## config.mk

```make
export PLATFORM = asap7
export DESIGN_NAME = free_list_recovery_ctrl
export DESIGN_NICKNAME = d
export VERILOG_FILES = /design/src/rtl/free_list_recovery_ctrl_pkg.sv /design/src/rtl/free_list_recovery_ctrl_pend_free_fifo.sv /design/src/rtl/free_list_recovery_ctrl.sv
export SDC_FILE = /design/constraint.sdc
export NUM_CORES = 1
export LEC_CHECK = 0
export BUFFER_PORTS_ARGS = -buffer_cell BUFx3_ASAP7_75t_R
export CAP_MARGIN = 0
export CORE_MARGIN = 1.2
export CORE_UTILIZATION = 51
export CORNER = TC
export CTS_BUF_LIST = BUFx16f_ASAP7_75t_R
export DETAILED_ROUTE_END_ITERATION = 8
export PLACE_DENSITY = 0.86
export SLEW_MARGIN = 30
export SYNTH_ARGS = -nofsm -noshare
export SYNTH_HDL_FRONTEND = slang
export SYNTH_SLANG_ARGS = --single-unit
```

## constraint.sdc

```tcl
# times in ps, capacitances in fF
create_clock -name clk -period 340 [get_ports clk]
set_clock_uncertainty 5 [all_clocks]
set_input_delay 102 -clock clk [delete_from_list [all_inputs] [get_ports clk]]
set_output_delay 102 -clock clk [all_outputs]
set_load 5 [all_outputs]
```

## src/rtl/free_list_recovery_ctrl_pkg.sv

```systemverilog
// Shared constants and types for the free-list recovery controller.
package free_list_recovery_ctrl_pkg;

  localparam int unsigned NUM_PHYS_REG = 64;
  localparam int unsigned NUM_ARCH_REG = 32;
  localparam int unsigned PEND_DEPTH   = 4;

  localparam int unsigned PHYS_W = $clog2(NUM_PHYS_REG);
  localparam int unsigned ARCH_W = $clog2(NUM_ARCH_REG);
  localparam int unsigned PEND_W = $clog2(PEND_DEPTH);

  typedef enum logic [1:0] {
    StIdle,
    StClear,
    StWalk,
    StDrain
  } recovery_state_t;

endpackage

```

## src/rtl/free_list_recovery_ctrl_pend_free_fifo.sv

```systemverilog
// Small synchronous FIFO holding frees that arrive while the free list is being rebuilt.
// Pointers carry an extra wrap bit so full and empty are distinguishable.
module pend_free_fifo #(
  parameter int unsigned DEPTH = 4,
  parameter int unsigned WIDTH = 6
) (
  input  logic                       clk,
  input  logic                       rst,
  input  logic                       push_i,
  input  logic [WIDTH-1:0]           data_i,
  input  logic                       pop_i,
  output logic                       empty_o,
  output logic                       drop_o,
  output logic [$clog2(DEPTH):0]     count_o,
  output logic [WIDTH-1:0]           head_o
);

  localparam int unsigned AW = $clog2(DEPTH);

  logic [AW:0]      wr_q, rd_q;
  logic [WIDTH-1:0] mem_q [DEPTH];
  logic             full, do_push, do_pop;

  // Occupancy flags and accept/drop decisions.
  always_comb begin
    empty_o = (wr_q == rd_q);
    full    = (wr_q[AW] != rd_q[AW]) && (wr_q[AW-1:0] == rd_q[AW-1:0]);
    do_pop  = pop_i && !empty_o;
    // A full FIFO still accepts a push when the head leaves in the same cycle.
    do_push = push_i && (!full || do_pop);
    drop_o  = push_i && !do_push;
    count_o = wr_q - rd_q;
    head_o  = mem_q[rd_q[AW-1:0]];
  end

  // Pointer update.
  always_ff @(posedge clk) begin
    if (rst) begin
      wr_q <= '0;
      rd_q <= '0;
    end else begin
      if (do_push) wr_q <= wr_q + 1'b1;
      if (do_pop)  rd_q <= rd_q + 1'b1;
    end
  end

  // Storage write; contents are don't-care while empty, so no reset.
  always_ff @(posedge clk) begin
    if (do_push) mem_q[wr_q[AW-1:0]] <= data_i;
  end

endmodule

```

## src/rtl/free_list_recovery_ctrl.sv

```systemverilog
// Sequences the physical-register free list: pass-through in normal operation,
// clear-then-walk rebuild from the retirement RAT after a ROB flush, with frees
// arriving during the rebuild parked in a FIFO and replayed afterwards.
module free_list_recovery_ctrl
  import free_list_recovery_ctrl_pkg::*;
(
  input  logic              clk,
  input  logic              rst,
  input  logic              rob_flush_i,
  input  logic [PHYS_W-1:0] rrf_regs_i [NUM_ARCH_REG],
  input  logic              commit_free_valid_i,
  input  logic [PHYS_W-1:0] commit_free_reg_i,
  input  logic              dispatch_req_i,
  output logic              dispatch_grant_o,
  input  logic              fl_empty_i,
  output logic              fl_dequeue_o,
  output logic              fl_set_all_free_o,
  output logic              fl_mark_used_valid_o,
  output logic [PHYS_W-1:0] fl_mark_used_reg_o,
  output logic              fl_enqueue_o,
  output logic [PHYS_W-1:0] fl_freed_reg_o,
  output logic              recovery_busy_o,
  output logic              pend_overflow_o
);

  localparam logic [ARCH_W-1:0] LastIdx = ARCH_W'(NUM_ARCH_REG - 1);

  recovery_state_t   state_q, state_d;
  logic [ARCH_W-1:0] idx_q, idx_d;
  logic [PHYS_W-1:0] snap_q [NUM_ARCH_REG];
  logic              ovf_q;

  logic              push, pop, fifo_empty, fifo_drop;
  logic [PEND_W:0]   fifo_count;
  logic [PHYS_W-1:0] fifo_head;

  pend_free_fifo #(
    .DEPTH (PEND_DEPTH),
    .WIDTH (PHYS_W)
  ) u_pend_fifo (
    .clk     (clk),
    .rst     (rst),
    .push_i  (push),
    .data_i  (commit_free_reg_i),
    .pop_i   (pop),
    .empty_o (fifo_empty),
    .drop_o  (fifo_drop),
    .count_o (fifo_count),
    .head_o  (fifo_head)
  );

  // Next-state and free-list strobes; everything is held low during reset.
  always_comb begin
    state_d              = state_q;
    idx_d                = idx_q;
    push                 = 1'b0;
    pop                  = 1'b0;
    dispatch_grant_o     = 1'b0;
    fl_dequeue_o         = 1'b0;
    fl_set_all_free_o    = 1'b0;
    fl_mark_used_valid_o = 1'b0;
    fl_mark_used_reg_o   = '0;
    fl_enqueue_o         = 1'b0;
    fl_freed_reg_o       = '0;
    recovery_busy_o      = 1'b0;
    if (!rst) begin
      recovery_busy_o = (state_q != StIdle);
      unique case (state_q)
        StIdle: begin
          dispatch_grant_o = dispatch_req_i && !fl_empty_i && !rob_flush_i;
          fl_dequeue_o     = dispatch_grant_o;
          fl_enqueue_o     = commit_free_valid_i && !rob_flush_i;
          fl_freed_reg_o   = commit_free_reg_i;
          // A free coincident with the flush would be wiped by the clear, so park it.
          push             = commit_free_valid_i && rob_flush_i;
        end
        StClear: begin
          fl_set_all_free_o = 1'b1;
          idx_d             = '0;
          push              = commit_free_valid_i;
          state_d           = StWalk;
        end
        StWalk: begin
          fl_mark_used_valid_o = 1'b1;
          fl_mark_used_reg_o   = snap_q[idx_q];
          idx_d                = idx_q + 1'b1;
          push                 = commit_free_valid_i;
          if (idx_q == LastIdx) state_d = (!fifo_empty || push) ? StDrain : StIdle;
        end
        StDrain: begin
          push = commit_free_valid_i;
          // Entries stay queued if a new flush is about to clear the list again.
          if (!fifo_empty && !rob_flush_i) begin
            pop            = 1'b1;
            fl_enqueue_o   = 1'b1;
            fl_freed_reg_o = fifo_head;
          end
          if (fifo_count == {{PEND_W{1'b0}}, pop} && !push) state_d = StIdle;
        end
        default: state_d = StIdle;
      endcase
      if (rob_flush_i) state_d = StClear;
    end
  end

  // Control state and sticky overflow flag.
  always_ff @(posedge clk) begin
    if (rst) begin
      state_q <= StIdle;
      idx_q   <= '0;
      ovf_q   <= 1'b0;
    end else begin
      state_q <= state_d;
      idx_q   <= idx_d;
      if (fifo_drop) ovf_q <= 1'b1;
    end
  end

  // RRF snapshot taken in CLEAR so a commit coincident with the flush is included.
  always_ff @(posedge clk) begin
    if (!rst && state_q == StClear) snap_q <= rrf_regs_i;
  end

  assign pend_overflow_o = ovf_q;

endmodule

```

==> results.sh, run 1 <==
export IMPL_status="finished with violations"
export IMPL_violations="negative setup slack"
export IMPL_drc_errors=0
export IMPL_synthArstFlopShare_pct=0
export IMPL_cp_end_kind="output port"
export IMPL_overflow=0
export IMPL_power_density_nw_per_um2=13900
export IMPL_die_w_um=19.8
export IMPL_netlist_area_um2=155
export IMPL_fin_total_pwr_mw=2.66
export IMPL_ir_worst_vdd_uv=4590
export IMPL_timing_critical_path_buf_inv=3
export IMPL_slowest_delay_ps=72
export IMPL_swShare_pct=27.1
export IMPL_rsz0062_at_grt="true"
export IMPL_ios=223
export IMPL_drt_wl_total_um=3630
export IMPL_dp_hpwl_um=2630
export IMPL_synth_flop_cell="DFFHQNx1"
export IMPL_hold_viol_final=0
export IMPL_drt_iter0_drc=414
export IMPL_syn2layout_area_growth_pct=23.1
export IMPL_gr_usage_all_layers_pct=10.6
export IMPL_crit_end="fl_mark_used_reg_o[4]"
export IMPL_min_period_ps=480
export IMPL_crit_chain="BUFx6f > BUFx6f > NAND2x1 > OA211x2 > OA33x2 > OA211x2 > AO22x2 > BUFx3"
export IMPL_synthTopCellsByCount="261 x AO21x1, 232 x DFFHQNx1, 157 x NOR2x1, 107 x AND2x2, 88 x NAND2x1"
export IMPL_startpoint="idx_q[0]"
export IMPL_rows=64
export IMPL_drt_vias_per_instance=7.20
export IMPL_drive_above_1_share_pct=40.4
export IMPL_p_comb_share_pct=29.2
export IMPL_crit_cells=8
export IMPL_syn_nets=1415
export IMPL_cp_required_ps=233
export IMPL_p_leak_nw=184
export IMPL_grt_pass1_vias=10700
export IMPL_cts_buffers_inserted=14
export IMPL_clk_path_buf_depth=3
export IMPL_synth_cells=1210
export IMPL_switching_power_uw=721
export IMPL_cp_arrival_ps=373
export IMPL_drv_cap=0
export IMPL_crit_slowest_cell="DFFHQNx3"
export IMPL_setup_viol=16
export IMPL_yosysWarnings=1
export IMPL_coreArea_um2=300
export IMPL_ff2ff_setup_slack_ps=6
export IMPL_setup_ws_ps=-140
export IMPL_yosysSeqAreaShare_pct=43.6
export IMPL_max_slew_margin_rel_pct=59.0
export IMPL_max_freq_mhz=2080
export IMPL_yosys_area_top_type_share_pct=43.6
export IMPL_ctsRootBufferMaster="BUFx16f"
export IMPL_synth_area_leader_cell="DFFHQNx1"
export IMPL_critical_path_class="reg2out"
export IMPL_critical_path_startpoint_type="flip-flop"
export IMPL_finalCoreUtilization_pct=63.6
export IMPL_ff2ff_path_depth=7
export IMPL_tns_ps=-1249
export IMPL_synth_most_common_cell="AO21x1"
export IMPL_seqPwrFrac_pct=47.5
export IMPL_nFillCells=1438
export IMPL_cts_tree="built"
export IMPL_ys_ff_latch=232
export IMPL_die_area_um2=394
export IMPL_gp_congestion=0.567
export IMPL_internal_power_mw=1.94
export IMPL_cts_htree_levels=1
export IMPL_io_buffers=222
export IMPL_grt_max_degree=108
export IMPL_wire_per_inst_um=2.28
export IMPL_clkPwrFrac_pct=23.3
export IMPL_start_util_pct=51.6
export IMPL_worstReg2RegEnd="snap_q[134]"
export IMPL_nets=1661
export IMPL_num_antenna_cells=0
export IMPL_clock_latency_ps=69
export IMPL_syn_avg_cell_area_um2=0.128
export IMPL_clkTransAtPathRegs_ps=22
export IMPL_timing_final_crit_share_pct=141
export IMPL_synth_area_leaders="DFFHQNx1 44%, AO21x1 15%, NOR2x1 8.9%, AND2x2 6.0%, NAND2x1 5.0%"
export IMPL_grt_pass1_wl_um=5400
export IMPL_worst_slew_pin_slew_ps=131
export IMPL_drv_slew=0
export IMPL_hold_class="in2reg"
export IMPL_cp_top_family="compound AO/OA/AOI/OAI gates"
export IMPL_drt_pass1_iterations=4
export IMPL_vias=11500
export IMPL_crit_fanout=7
export IMPL_antenna_left=0
export IMPL_die_height_um=19.8
export IMPL_cts_sinks=232
export IMPL_worstReg2RegStart="state_q[0]"
export IMPL_yosysUniqueCellTypes=31
state kept, by name (all words and copies together) (netlist names), named ones only:
signal / flops
pend_overflow_o: 1
snap_q: 192
u_pend_fifo.wr_q: 3
idx_q: 5
u_pend_fifo.mem_q: 24
state_q: 2
u_pend_fifo.rd_q: 3
layer usage:
metal,track usage [%],up-vias,routed length (µm)
M7,0,-,0
M6,0,0,0
M5,3.71,0,200
M4,3.43,166,477
M3,20.0,822,1630
M2,24.9,5925,1320
M1,-,4557,-
kinds of logic (layout without fill, tap and decap cells):
family                     Yosys count  in the layout  synth area share (%)
buffers and inverters              170            424                  6.84
and+or+nand+nor                    389            389                  22.1
AOI/OAI and AO/OA                  409            409                  26.3
DFF                                232            232                  43.6
xor gates and xnor gates             9              9                 0.930
adders and majority gates            1              1                 0.132
cells in the final DEF, fill, tap and decap left out, types with 12 or more instances in the layout:
cell type,Yosys,layout
OA211x2,57,57
OA21x2,33,33
BUFx6f,3,32
BUFx16f,0,16
AND2x2,107,104
INVx1,79,77
AO221x1,12,12
AO21x1,261,261
NAND2x1,88,86
NOR2x1,157,156
BUFx3,21,272
DFFHQNx1,232,231
power groups by stage:
stage	logic (mW)	clock network, mW	registers [mW]
after global routing	0.809	0.643	1.27
after global placement	0.718	0	1.29
final	0.775	0.619	1.26
after floorplan	0.593	0	1.27
after detailed placement	0.728	0	1.29
after CTS	0.742	0.621	1.26
metrics by stage:
stage | area (µm²) | hold slack [ps] | cells | setup slack, ps
2_1_floorplan | 156 | 58.6 | 1210 | -23.6
3_3_place_gp | 180 | 59.9 | 1538 | -57.9
3_5_place_dp | 180 | 60.4 | 1538 | -58.1
4_1_cts | 187 | 42.1 | 1576 | -133
5_1_grt | 191 | 43.3 | 1592 | -144
6_report | 191 | 45.3 | 1592 | -140
worst reg2reg max path, stage by stage, from the launching register on:
cell and delay (ps):
DFFHQNx1 67, BUFx3 29, OR3x2 47, INVx11 14, BUFx3 28, BUFx24 34
AND2x2 82, AO21x1 17
cell type report:
cell class	count	area, µm²	area share [%]
Tap cell	128	3.73	1.95
Inverter	80	3.73	1.95
Clock inverter	8	0.496	0.260
Multi-Input combinational cell	808	77.6	40.6
Timing Repair Buffer	320	32.7	17.1
Sequential cell	232	67.7	35.4
Clock buffer	16	5.13	2.69
timing repair:
item                       in CTS  in global routing
pin swaps                       7                  7
setup buffers                  12                  6
hold buffers                    0                  0
setup endpoints to repair      17                 18
hold endpoints to repair        0                  0
gates resized for setup        24                 50
cloned                          2                 11
worst min path at each step:
stage	startpoint	to	cells after the start
global placement	snap_q[183]	snap_q[183]	2
floorplan	snap_q[100]	snap_q[100]	2
detailed placement	snap_q[136]	snap_q[136]	2
finish	rrf_regs_i[72]	snap_q[72]	2
CTS	rrf_regs_i[76]	snap_q[76]	2
global route	rrf_regs_i[80]	snap_q[80]	2
Power figures use the tool's default switching activity.
==> inputs of run 2 (changes only) <==
Settings changed: BUFFER_PORTS_ARGS -buffer_cell BUFx3_ASAP7_75t_R to not set, CORE_UTILIZATION 51 to 57, DONT_BUFFER_PORTS set to 1.
==> run 2 against run 1 <==
Effect of this change:
- clock power is 3.4% lower
- critical endpoint is now fl_mark_used_reg_o[3]
- maximum frequency increased by 4.1%
- via count is 10% lower
- the flow still finishes with violations (negative setup slack)
- combinational power down 15%
==> results.sh, run 2 (synthesized netlist as in run 1, its figures left out) <==
export IMPL_status="finished with violations"
export IMPL_rsz0062_at_grt="true"
export IMPL_syn2layout_area_growth_pct=7.48
export IMPL_hold_buffers=0
export IMPL_ctsRootBufferMaster="BUFx16f"
export IMPL_critical_path_startpoint_type="flip-flop"
export IMPL_clk_path_buf_depth=3
export IMPL_drt_wl_total_um=3370
export IMPL_drc_errors=0
export IMPL_hold_viol_final=0
export IMPL_overflow=0
export IMPL_grt_pass1_wl_um=5080
export IMPL_fin_cells=1338
export IMPL_die_area_um2=357
export IMPL_tns_ps=-1003
export IMPL_setup_viol=15
export IMPL_grt_pass1_vias=9474
export IMPL_max_slew_margin_rel_pct=58.5
export IMPL_timing_final_crit_share_pct=136
export IMPL_min_period_ps=461
export IMPL_vias=10300
export IMPL_drt_iter0_drc=299
export IMPL_power_density_nw_per_um2=15100
export IMPL_critical_path_class="reg2out"
export IMPL_hold_class="in2reg"
export IMPL_crit_fanout=20
export IMPL_hold_end="pend_overflow_o"
export IMPL_ff2ff_setup_slack_ps=3
export IMPL_ir_worst_vdd_uv=7960
export IMPL_drt_vias_per_instance=7.67
export IMPL_drt_pass1_iterations=4
export IMPL_num_antenna_cells=0
export IMPL_final_cell_mix="260 x AO21x1, 231 x DFFHQNx1, 156 x NOR2x1, 104 x AND2x2, 86 x NAND2x1"
export IMPL_wl_m4_um=495
export IMPL_wl_m3_um=1380
export IMPL_ios=223
export IMPL_min_from="rst"
export IMPL_gp_congestion=0.566
export IMPL_drive_above_1_share_pct=28.3
export IMPL_largest_reg_flops=192
export IMPL_die_w_um=18.9
export IMPL_hold_path_depth=1
export IMPL_fin_total_pwr_mw=2.52
export IMPL_die_height_um=18.9
export IMPL_violations="negative setup slack"
export IMPL_cts_sinks=232
export IMPL_drt_m2_wl_um=1250
export IMPL_dp_hpwl_um=2490
export IMPL_clkTransAtPathRegs_ps=16
export IMPL_rows=60
export IMPL_wire_per_inst_um=2.52
export IMPL_antenna_left=0
export IMPL_cp_required_ps=233
export IMPL_drv_cap=0
export IMPL_dp_cells=1291
export IMPL_cts_tree="built"
export IMPL_top_register="snap_q"
export IMPL_cts_htree_levels=1
export IMPL_gr_usage_all_layers_pct=10.9
export IMPL_grt_max_degree=67
export IMPL_start_util_pct=58.3
export IMPL_cts_buffers_inserted=14
export IMPL_finalCoreUtilization_pct=62.7
export IMPL_io_buffers=0
export IMPL_worstReg2RegEnd="state_q[1]"
export IMPL_clock_latency_ps=70
export IMPL_ff2ff_path_depth=7
export IMPL_setup_ws_ps=-121
export IMPL_cp_end_kind="output port"
export IMPL_p_leak_nw=150
export IMPL_worstReg2RegStart="idx_q[0]"
export IMPL_cp_arrival_ps=354
export IMPL_worst_slew_pin_slew_ps=133
export IMPL_nets=1416
export IMPL_max_freq_mhz=2170
export IMPL_coreArea_um2=266
export IMPL_nFillCells=1319
export IMPL_drv_slew=0
export IMPL_layout_commonest_cell="AO21x1"
==> run 2: per-layer routing <==
metal  vias up  part of all wire, %  global-route usage, %
M7           -                    0                      0
M4         155                   15                   5.30
M1        4066                    -                      -
M6           0                    0                      0
M3         685                   41                   18.4
M5           4                  7.4                   5.07
M2        5356                   37                   25.4
==> run 2: how the worst max path moves through the flow <==
stage | cells after the start | to | startpoint
2_1_floorplan | 7 | fl_mark_used_reg_o[0] | idx_q[0]
3_3_place_gp | 6 | fl_mark_used_reg_o[0] | idx_q[0]
3_5_place_dp | 6 | fl_mark_used_reg_o[0] | idx_q[0]
4_1_cts | 6 | fl_mark_used_reg_o[0] | idx_q[0]
5_1_grt | 6 | fl_mark_used_reg_o[3] | idx_q[0]
6_report | 6 | fl_mark_used_reg_o[3] | idx_q[0]
==> run 2: worst max-delay path: stages, from the launching register on <==
cell and delay [ps]:
DFFHQNx3 77, BUFx6f 34, NAND2x1 11, OA211x2 39, OA33x2 41, OA211x2 37, AO22x2 38
==> run 2: area by class of cell <==
cell class | instances | area (µm²) | area share, %
sequential | 232 | 67.7 | 40.6
clock buffer | 15 | 4.81 | 2.89
tap | 120 | 3.50 | 2.10
inverter | 80 | 3.70 | 2.22
clock inverter | 8 | 0.773 | 0.463
timing repair buffer | 73 | 8.54 | 5.12
multi-input combinational | 808 | 77.6 | 46.5
timing repair inverter | 2 | 0.175 | 0.105
==> run 2: metrics by stage <==
step	area (µm²)	setup WS (ps)	hold WS, ps
2_1_floorplan	156	-23.6	58.6
3_3_place_gp	158	-44.5	59.8
3_5_place_dp	158	-45.1	60.1
4_1_cts	166	-120	20.8
5_1_grt	167	-127	19.6
6_report	167	-121	24.0
==> run 2: where the power goes <==
part	internal [mW]	total (mW)	switching, mW
Clock	0.314	0.598	0.285
Sequential	1.13	1.27	0.136
Combinational	0.389	0.659	0.270
Total	1.83	2.52	0.691
==> run 2: what timing repair did <==
action,4_1_cts,5_1_grt
cloned,2,2
pin swaps,9,4
resized for setup,10,11
setup buffers,16,5
setup endpoints to repair,17,25
==> inputs of run 3 (changes only) <==
Settings changed: ABC_AREA set to 1.
==> run 3 against run 2 <==
Effect of this change:
- non-clock buffer count grew 24
- via count up 4.5%
- critical endpoint is now fl_mark_used_reg_o[2]
- flip-flop and latch count did not move
- largest cell class unchanged
- worst hold slack lost 3.7 ps
- the flow still finishes with violations (negative setup slack)
- clock-buffer cell count stayed put
==> results.sh, run 3 <==
export IMPL_yosysUniqueCellTypes=33
export IMPL_synthTopCellsByCount="268 x AO21x1, 252 x NOR2x1, 232 x DFFHQNx1, 97 x OAI21x1, 72 x INVx1"
export IMPL_cts_buffers_inserted=14
export IMPL_nets=1497
export IMPL_setup_viol=17
export IMPL_top_register="snap_q"
export IMPL_drt_wl_total_um=3570
export IMPL_synth_most_common_cell="AO21x1"
export IMPL_worst_slew_pin_slew_ps=131
export IMPL_fin_total_pwr_mw=2.20
export IMPL_cts_htree_levels=1
export IMPL_worstReg2RegEnd="snap_q[155]"
export IMPL_hold_path_depth=1
export IMPL_grt_pass1_vias=10100
export IMPL_drv_slew=0
export IMPL_slowest_delay_ps=69
export IMPL_io_buffers=0
export IMPL_cts_tree="built"
export IMPL_die_w_um=19.4
export IMPL_num_antenna_cells=0
export IMPL_cp_arrival_ps=334
export IMPL_drt_iter0_drc=325
export IMPL_die_height_um=19.4
export IMPL_drc_errors=0
export IMPL_synthArstFlopShare_pct=0
export IMPL_clkTransAtPathRegs_ps=19
export IMPL_cts_sinks=232
export IMPL_max_freq_mhz=2270
export IMPL_nFillCells=1376
export IMPL_hold_viol_final=0
export IMPL_power_density_nw_per_um2=12400
export IMPL_antenna_left=0
export IMPL_cp_end_kind="output port"
export IMPL_synth_area_leader_cell="DFFHQNx1"
export IMPL_holdWs_ps=20.3
export IMPL_final_cell_mix="267 x AO21x1, 242 x NOR2x1, 230 x DFFHQNx1, 97 x OAI21x1"
export IMPL_crit_fanout=40
export IMPL_yosysSeqAreaShare_pct=41.3
export IMPL_ff2ff_setup_slack_ps=19
export IMPL_violations="negative setup slack"
export IMPL_crit_top_cell="OAI21x1"
export IMPL_gp_congestion=0.569
export IMPL_coreArea_um2=283
export IMPL_clk_path_buf_depth=3
export IMPL_wire_per_inst_um=2.51
export IMPL_ir_worst_vdd_uv=5800
export IMPL_grt_max_degree=58
export IMPL_min_from="rst"
export IMPL_overflow=0
export IMPL_setup_ws_ps=-101
export IMPL_p_leak_nw=162
export IMPL_rsz0062_at_grt="true"
export IMPL_synth_cells=1271
export IMPL_vias=10700
export IMPL_cp_required_ps=233
export IMPL_rows=62
export IMPL_ys_ff_latch=232
export IMPL_hold_class="in2reg"
export IMPL_ff2ff_path_depth=9
export IMPL_die_area_um2=375
export IMPL_drive_above_1_share_pct=17.3
export IMPL_drv_cap=0
export IMPL_syn_avg_cell_area_um2=0.129
export IMPL_worstReg2RegStart="state_q[0]"
export IMPL_gr_usage_all_layers_pct=11.1
export IMPL_max_slew_margin_rel_pct=59.1
export IMPL_hold_end="state_q[0]"
export IMPL_synth_flop_cell="DFFHQNx1"
export IMPL_ios=223
export IMPL_dp_hpwl_um=2700
export IMPL_crit_slowest_cell="DFFHQNx2"
export IMPL_critical_path_class="reg2out"
export IMPL_synth_area_leaders="DFFHQNx1 41%, AO21x1 14%, NOR2x1 13%, OAI21x1 6.9%, AOI21x1 4.7%"
export IMPL_yosys_area_top_type_share_pct=41.3
export IMPL_largest_reg_flops=192
export IMPL_drt_vias_per_instance=7.54
export IMPL_grt_pass1_wl_um=5260
export IMPL_start_util_pct=57.9
export IMPL_syn2layout_area_growth_pct=8.51
export IMPL_drt_pass1_iterations=4
export IMPL_critical_path_startpoint_type="flip-flop"
export IMPL_crit_chain="BUFx6f > BUFx12f > NAND2x2 > AND3x1 > OAI21x1 > NOR2x1 > OAI21x1 > AOI21x1"
export IMPL_syn_nets=1476
export IMPL_netlist_area_um2=164
export IMPL_hold_buffers=0
export IMPL_layout_commonest_cell="AO21x1"
export IMPL_yosysWarnings=1
export IMPL_clock_latency_ps=67
export IMPL_timing_final_crit_share_pct=130
export IMPL_ctsRootBufferMaster="BUFx16f"
export IMPL_status="finished with violations"
export IMPL_min_period_ps=441
-- run 3: changes by cell type after synthesis, sizes merged, moves of 19 or more --
cell,change
AOI211,+19
OA211,-55
AND2,-83
OAI21,+93
NAND2,-20
NOR2,+100
AOI21,+65
-- run 3: per-layer routing --
metal	track usage [%]	wire length, µm
M2	25.4	1250
M3	19.5	1510
M4	4.81	510
M5	5.43	297
M6	0	0
M7	0	0
-- run 3: layout make-up --
| cell class | instances | area [µm²] | share of cell area, % |
|---|---|---|---|
| tap | 124 | 3.62 | 2.03 |
| multi-input combinational | 873 | 86.5 | 48.6 |
| clock buffer | 15 | 4.81 | 2.71 |
| sequential | 232 | 67.7 | 38.1 |
| clock inverter | 7 | 0.467 | 0.262 |
| timing repair buffer | 97 | 11.3 | 6.38 |
| inverter | 74 | 3.43 | 1.93 |
-- run 3: worst max path at each step --
stage	slack, ps	from	cells past startpoint	to
finish	-101	idx_q[0]	8	fl_mark_used_reg_o[2]
global placement	-21	idx_q[0]	8	fl_mark_used_reg_o[1]
global route	-108	idx_q[0]	10	fl_mark_used_reg_o[2]
detailed placement	-24	idx_q[0]	8	fl_mark_used_reg_o[4]
CTS	-93	idx_q[0]	9	fl_mark_used_reg_o[4]
floorplan	-6	idx_q[0]	9	fl_mark_used_reg_o[3]
-- run 3: repair_timing --
action | CTS | global route
gates resized for setup | 20 | 23
setup endpoints to repair | 18 | 18
pin swaps | 5 | 25
setup buffers | 12 | 18
cloned | 2 | 1
-- run 3: cell families after synthesis --
kind of cell | after synthesis | share of synthesized area [%]
AO/OA/AOI/OAI | 481 | 30.1
AND/OR/NAND/NOR | 385 | 21.2
flip-flops | 232 | 41.3
buffers and inverters | 166 | 6.73
XOR/XNOR | 6 | 0.596
adder cells (fa/ha/maj) | 1 | 0.125
-- run 3: metrics by stage --
| stage | instances | setup WS, ps | TNS [ps] | util, % | instance area [µm²] |
|---|---|---|---|---|---|
| 2_1_floorplan | 1271 | -6.03 | -19.7 | - | 165 |
| 3_3_place_gp | 1368 | -20.8 | -109 | 59.2 | 168 |
| 3_5_place_dp | 1368 | -23.7 | -129 | 59.2 | 168 |
| 4_1_cts | 1404 | -92.8 | -868 | 61.9 | 175 |
| 5_1_grt | 1422 | -108 | -1042 | 62.8 | 178 |
| 6_report | 1422 | -101 | -899 | 62.8 | 178 |
-- run 3: report_power, final --
part           total (mW)  internal [mW]  switching (mW)  leakage [nW]
Combinational       0.438          0.238           0.200           100
Sequential           1.17           1.05           0.122          53.1
Clock               0.592          0.312           0.280          8.13
-- run 3: worst max-delay path: cells and delay by family (launching register included) --
| kind | cells | cell delay (ps) |
|---|---|---|
| AO/OA/AOI/OAI | 3 | 67 |
| buffers and inverters | 2 | 50 |
| flip-flops | 1 | 69 |
| AND/OR/NAND/NOR | 3 | 62 |
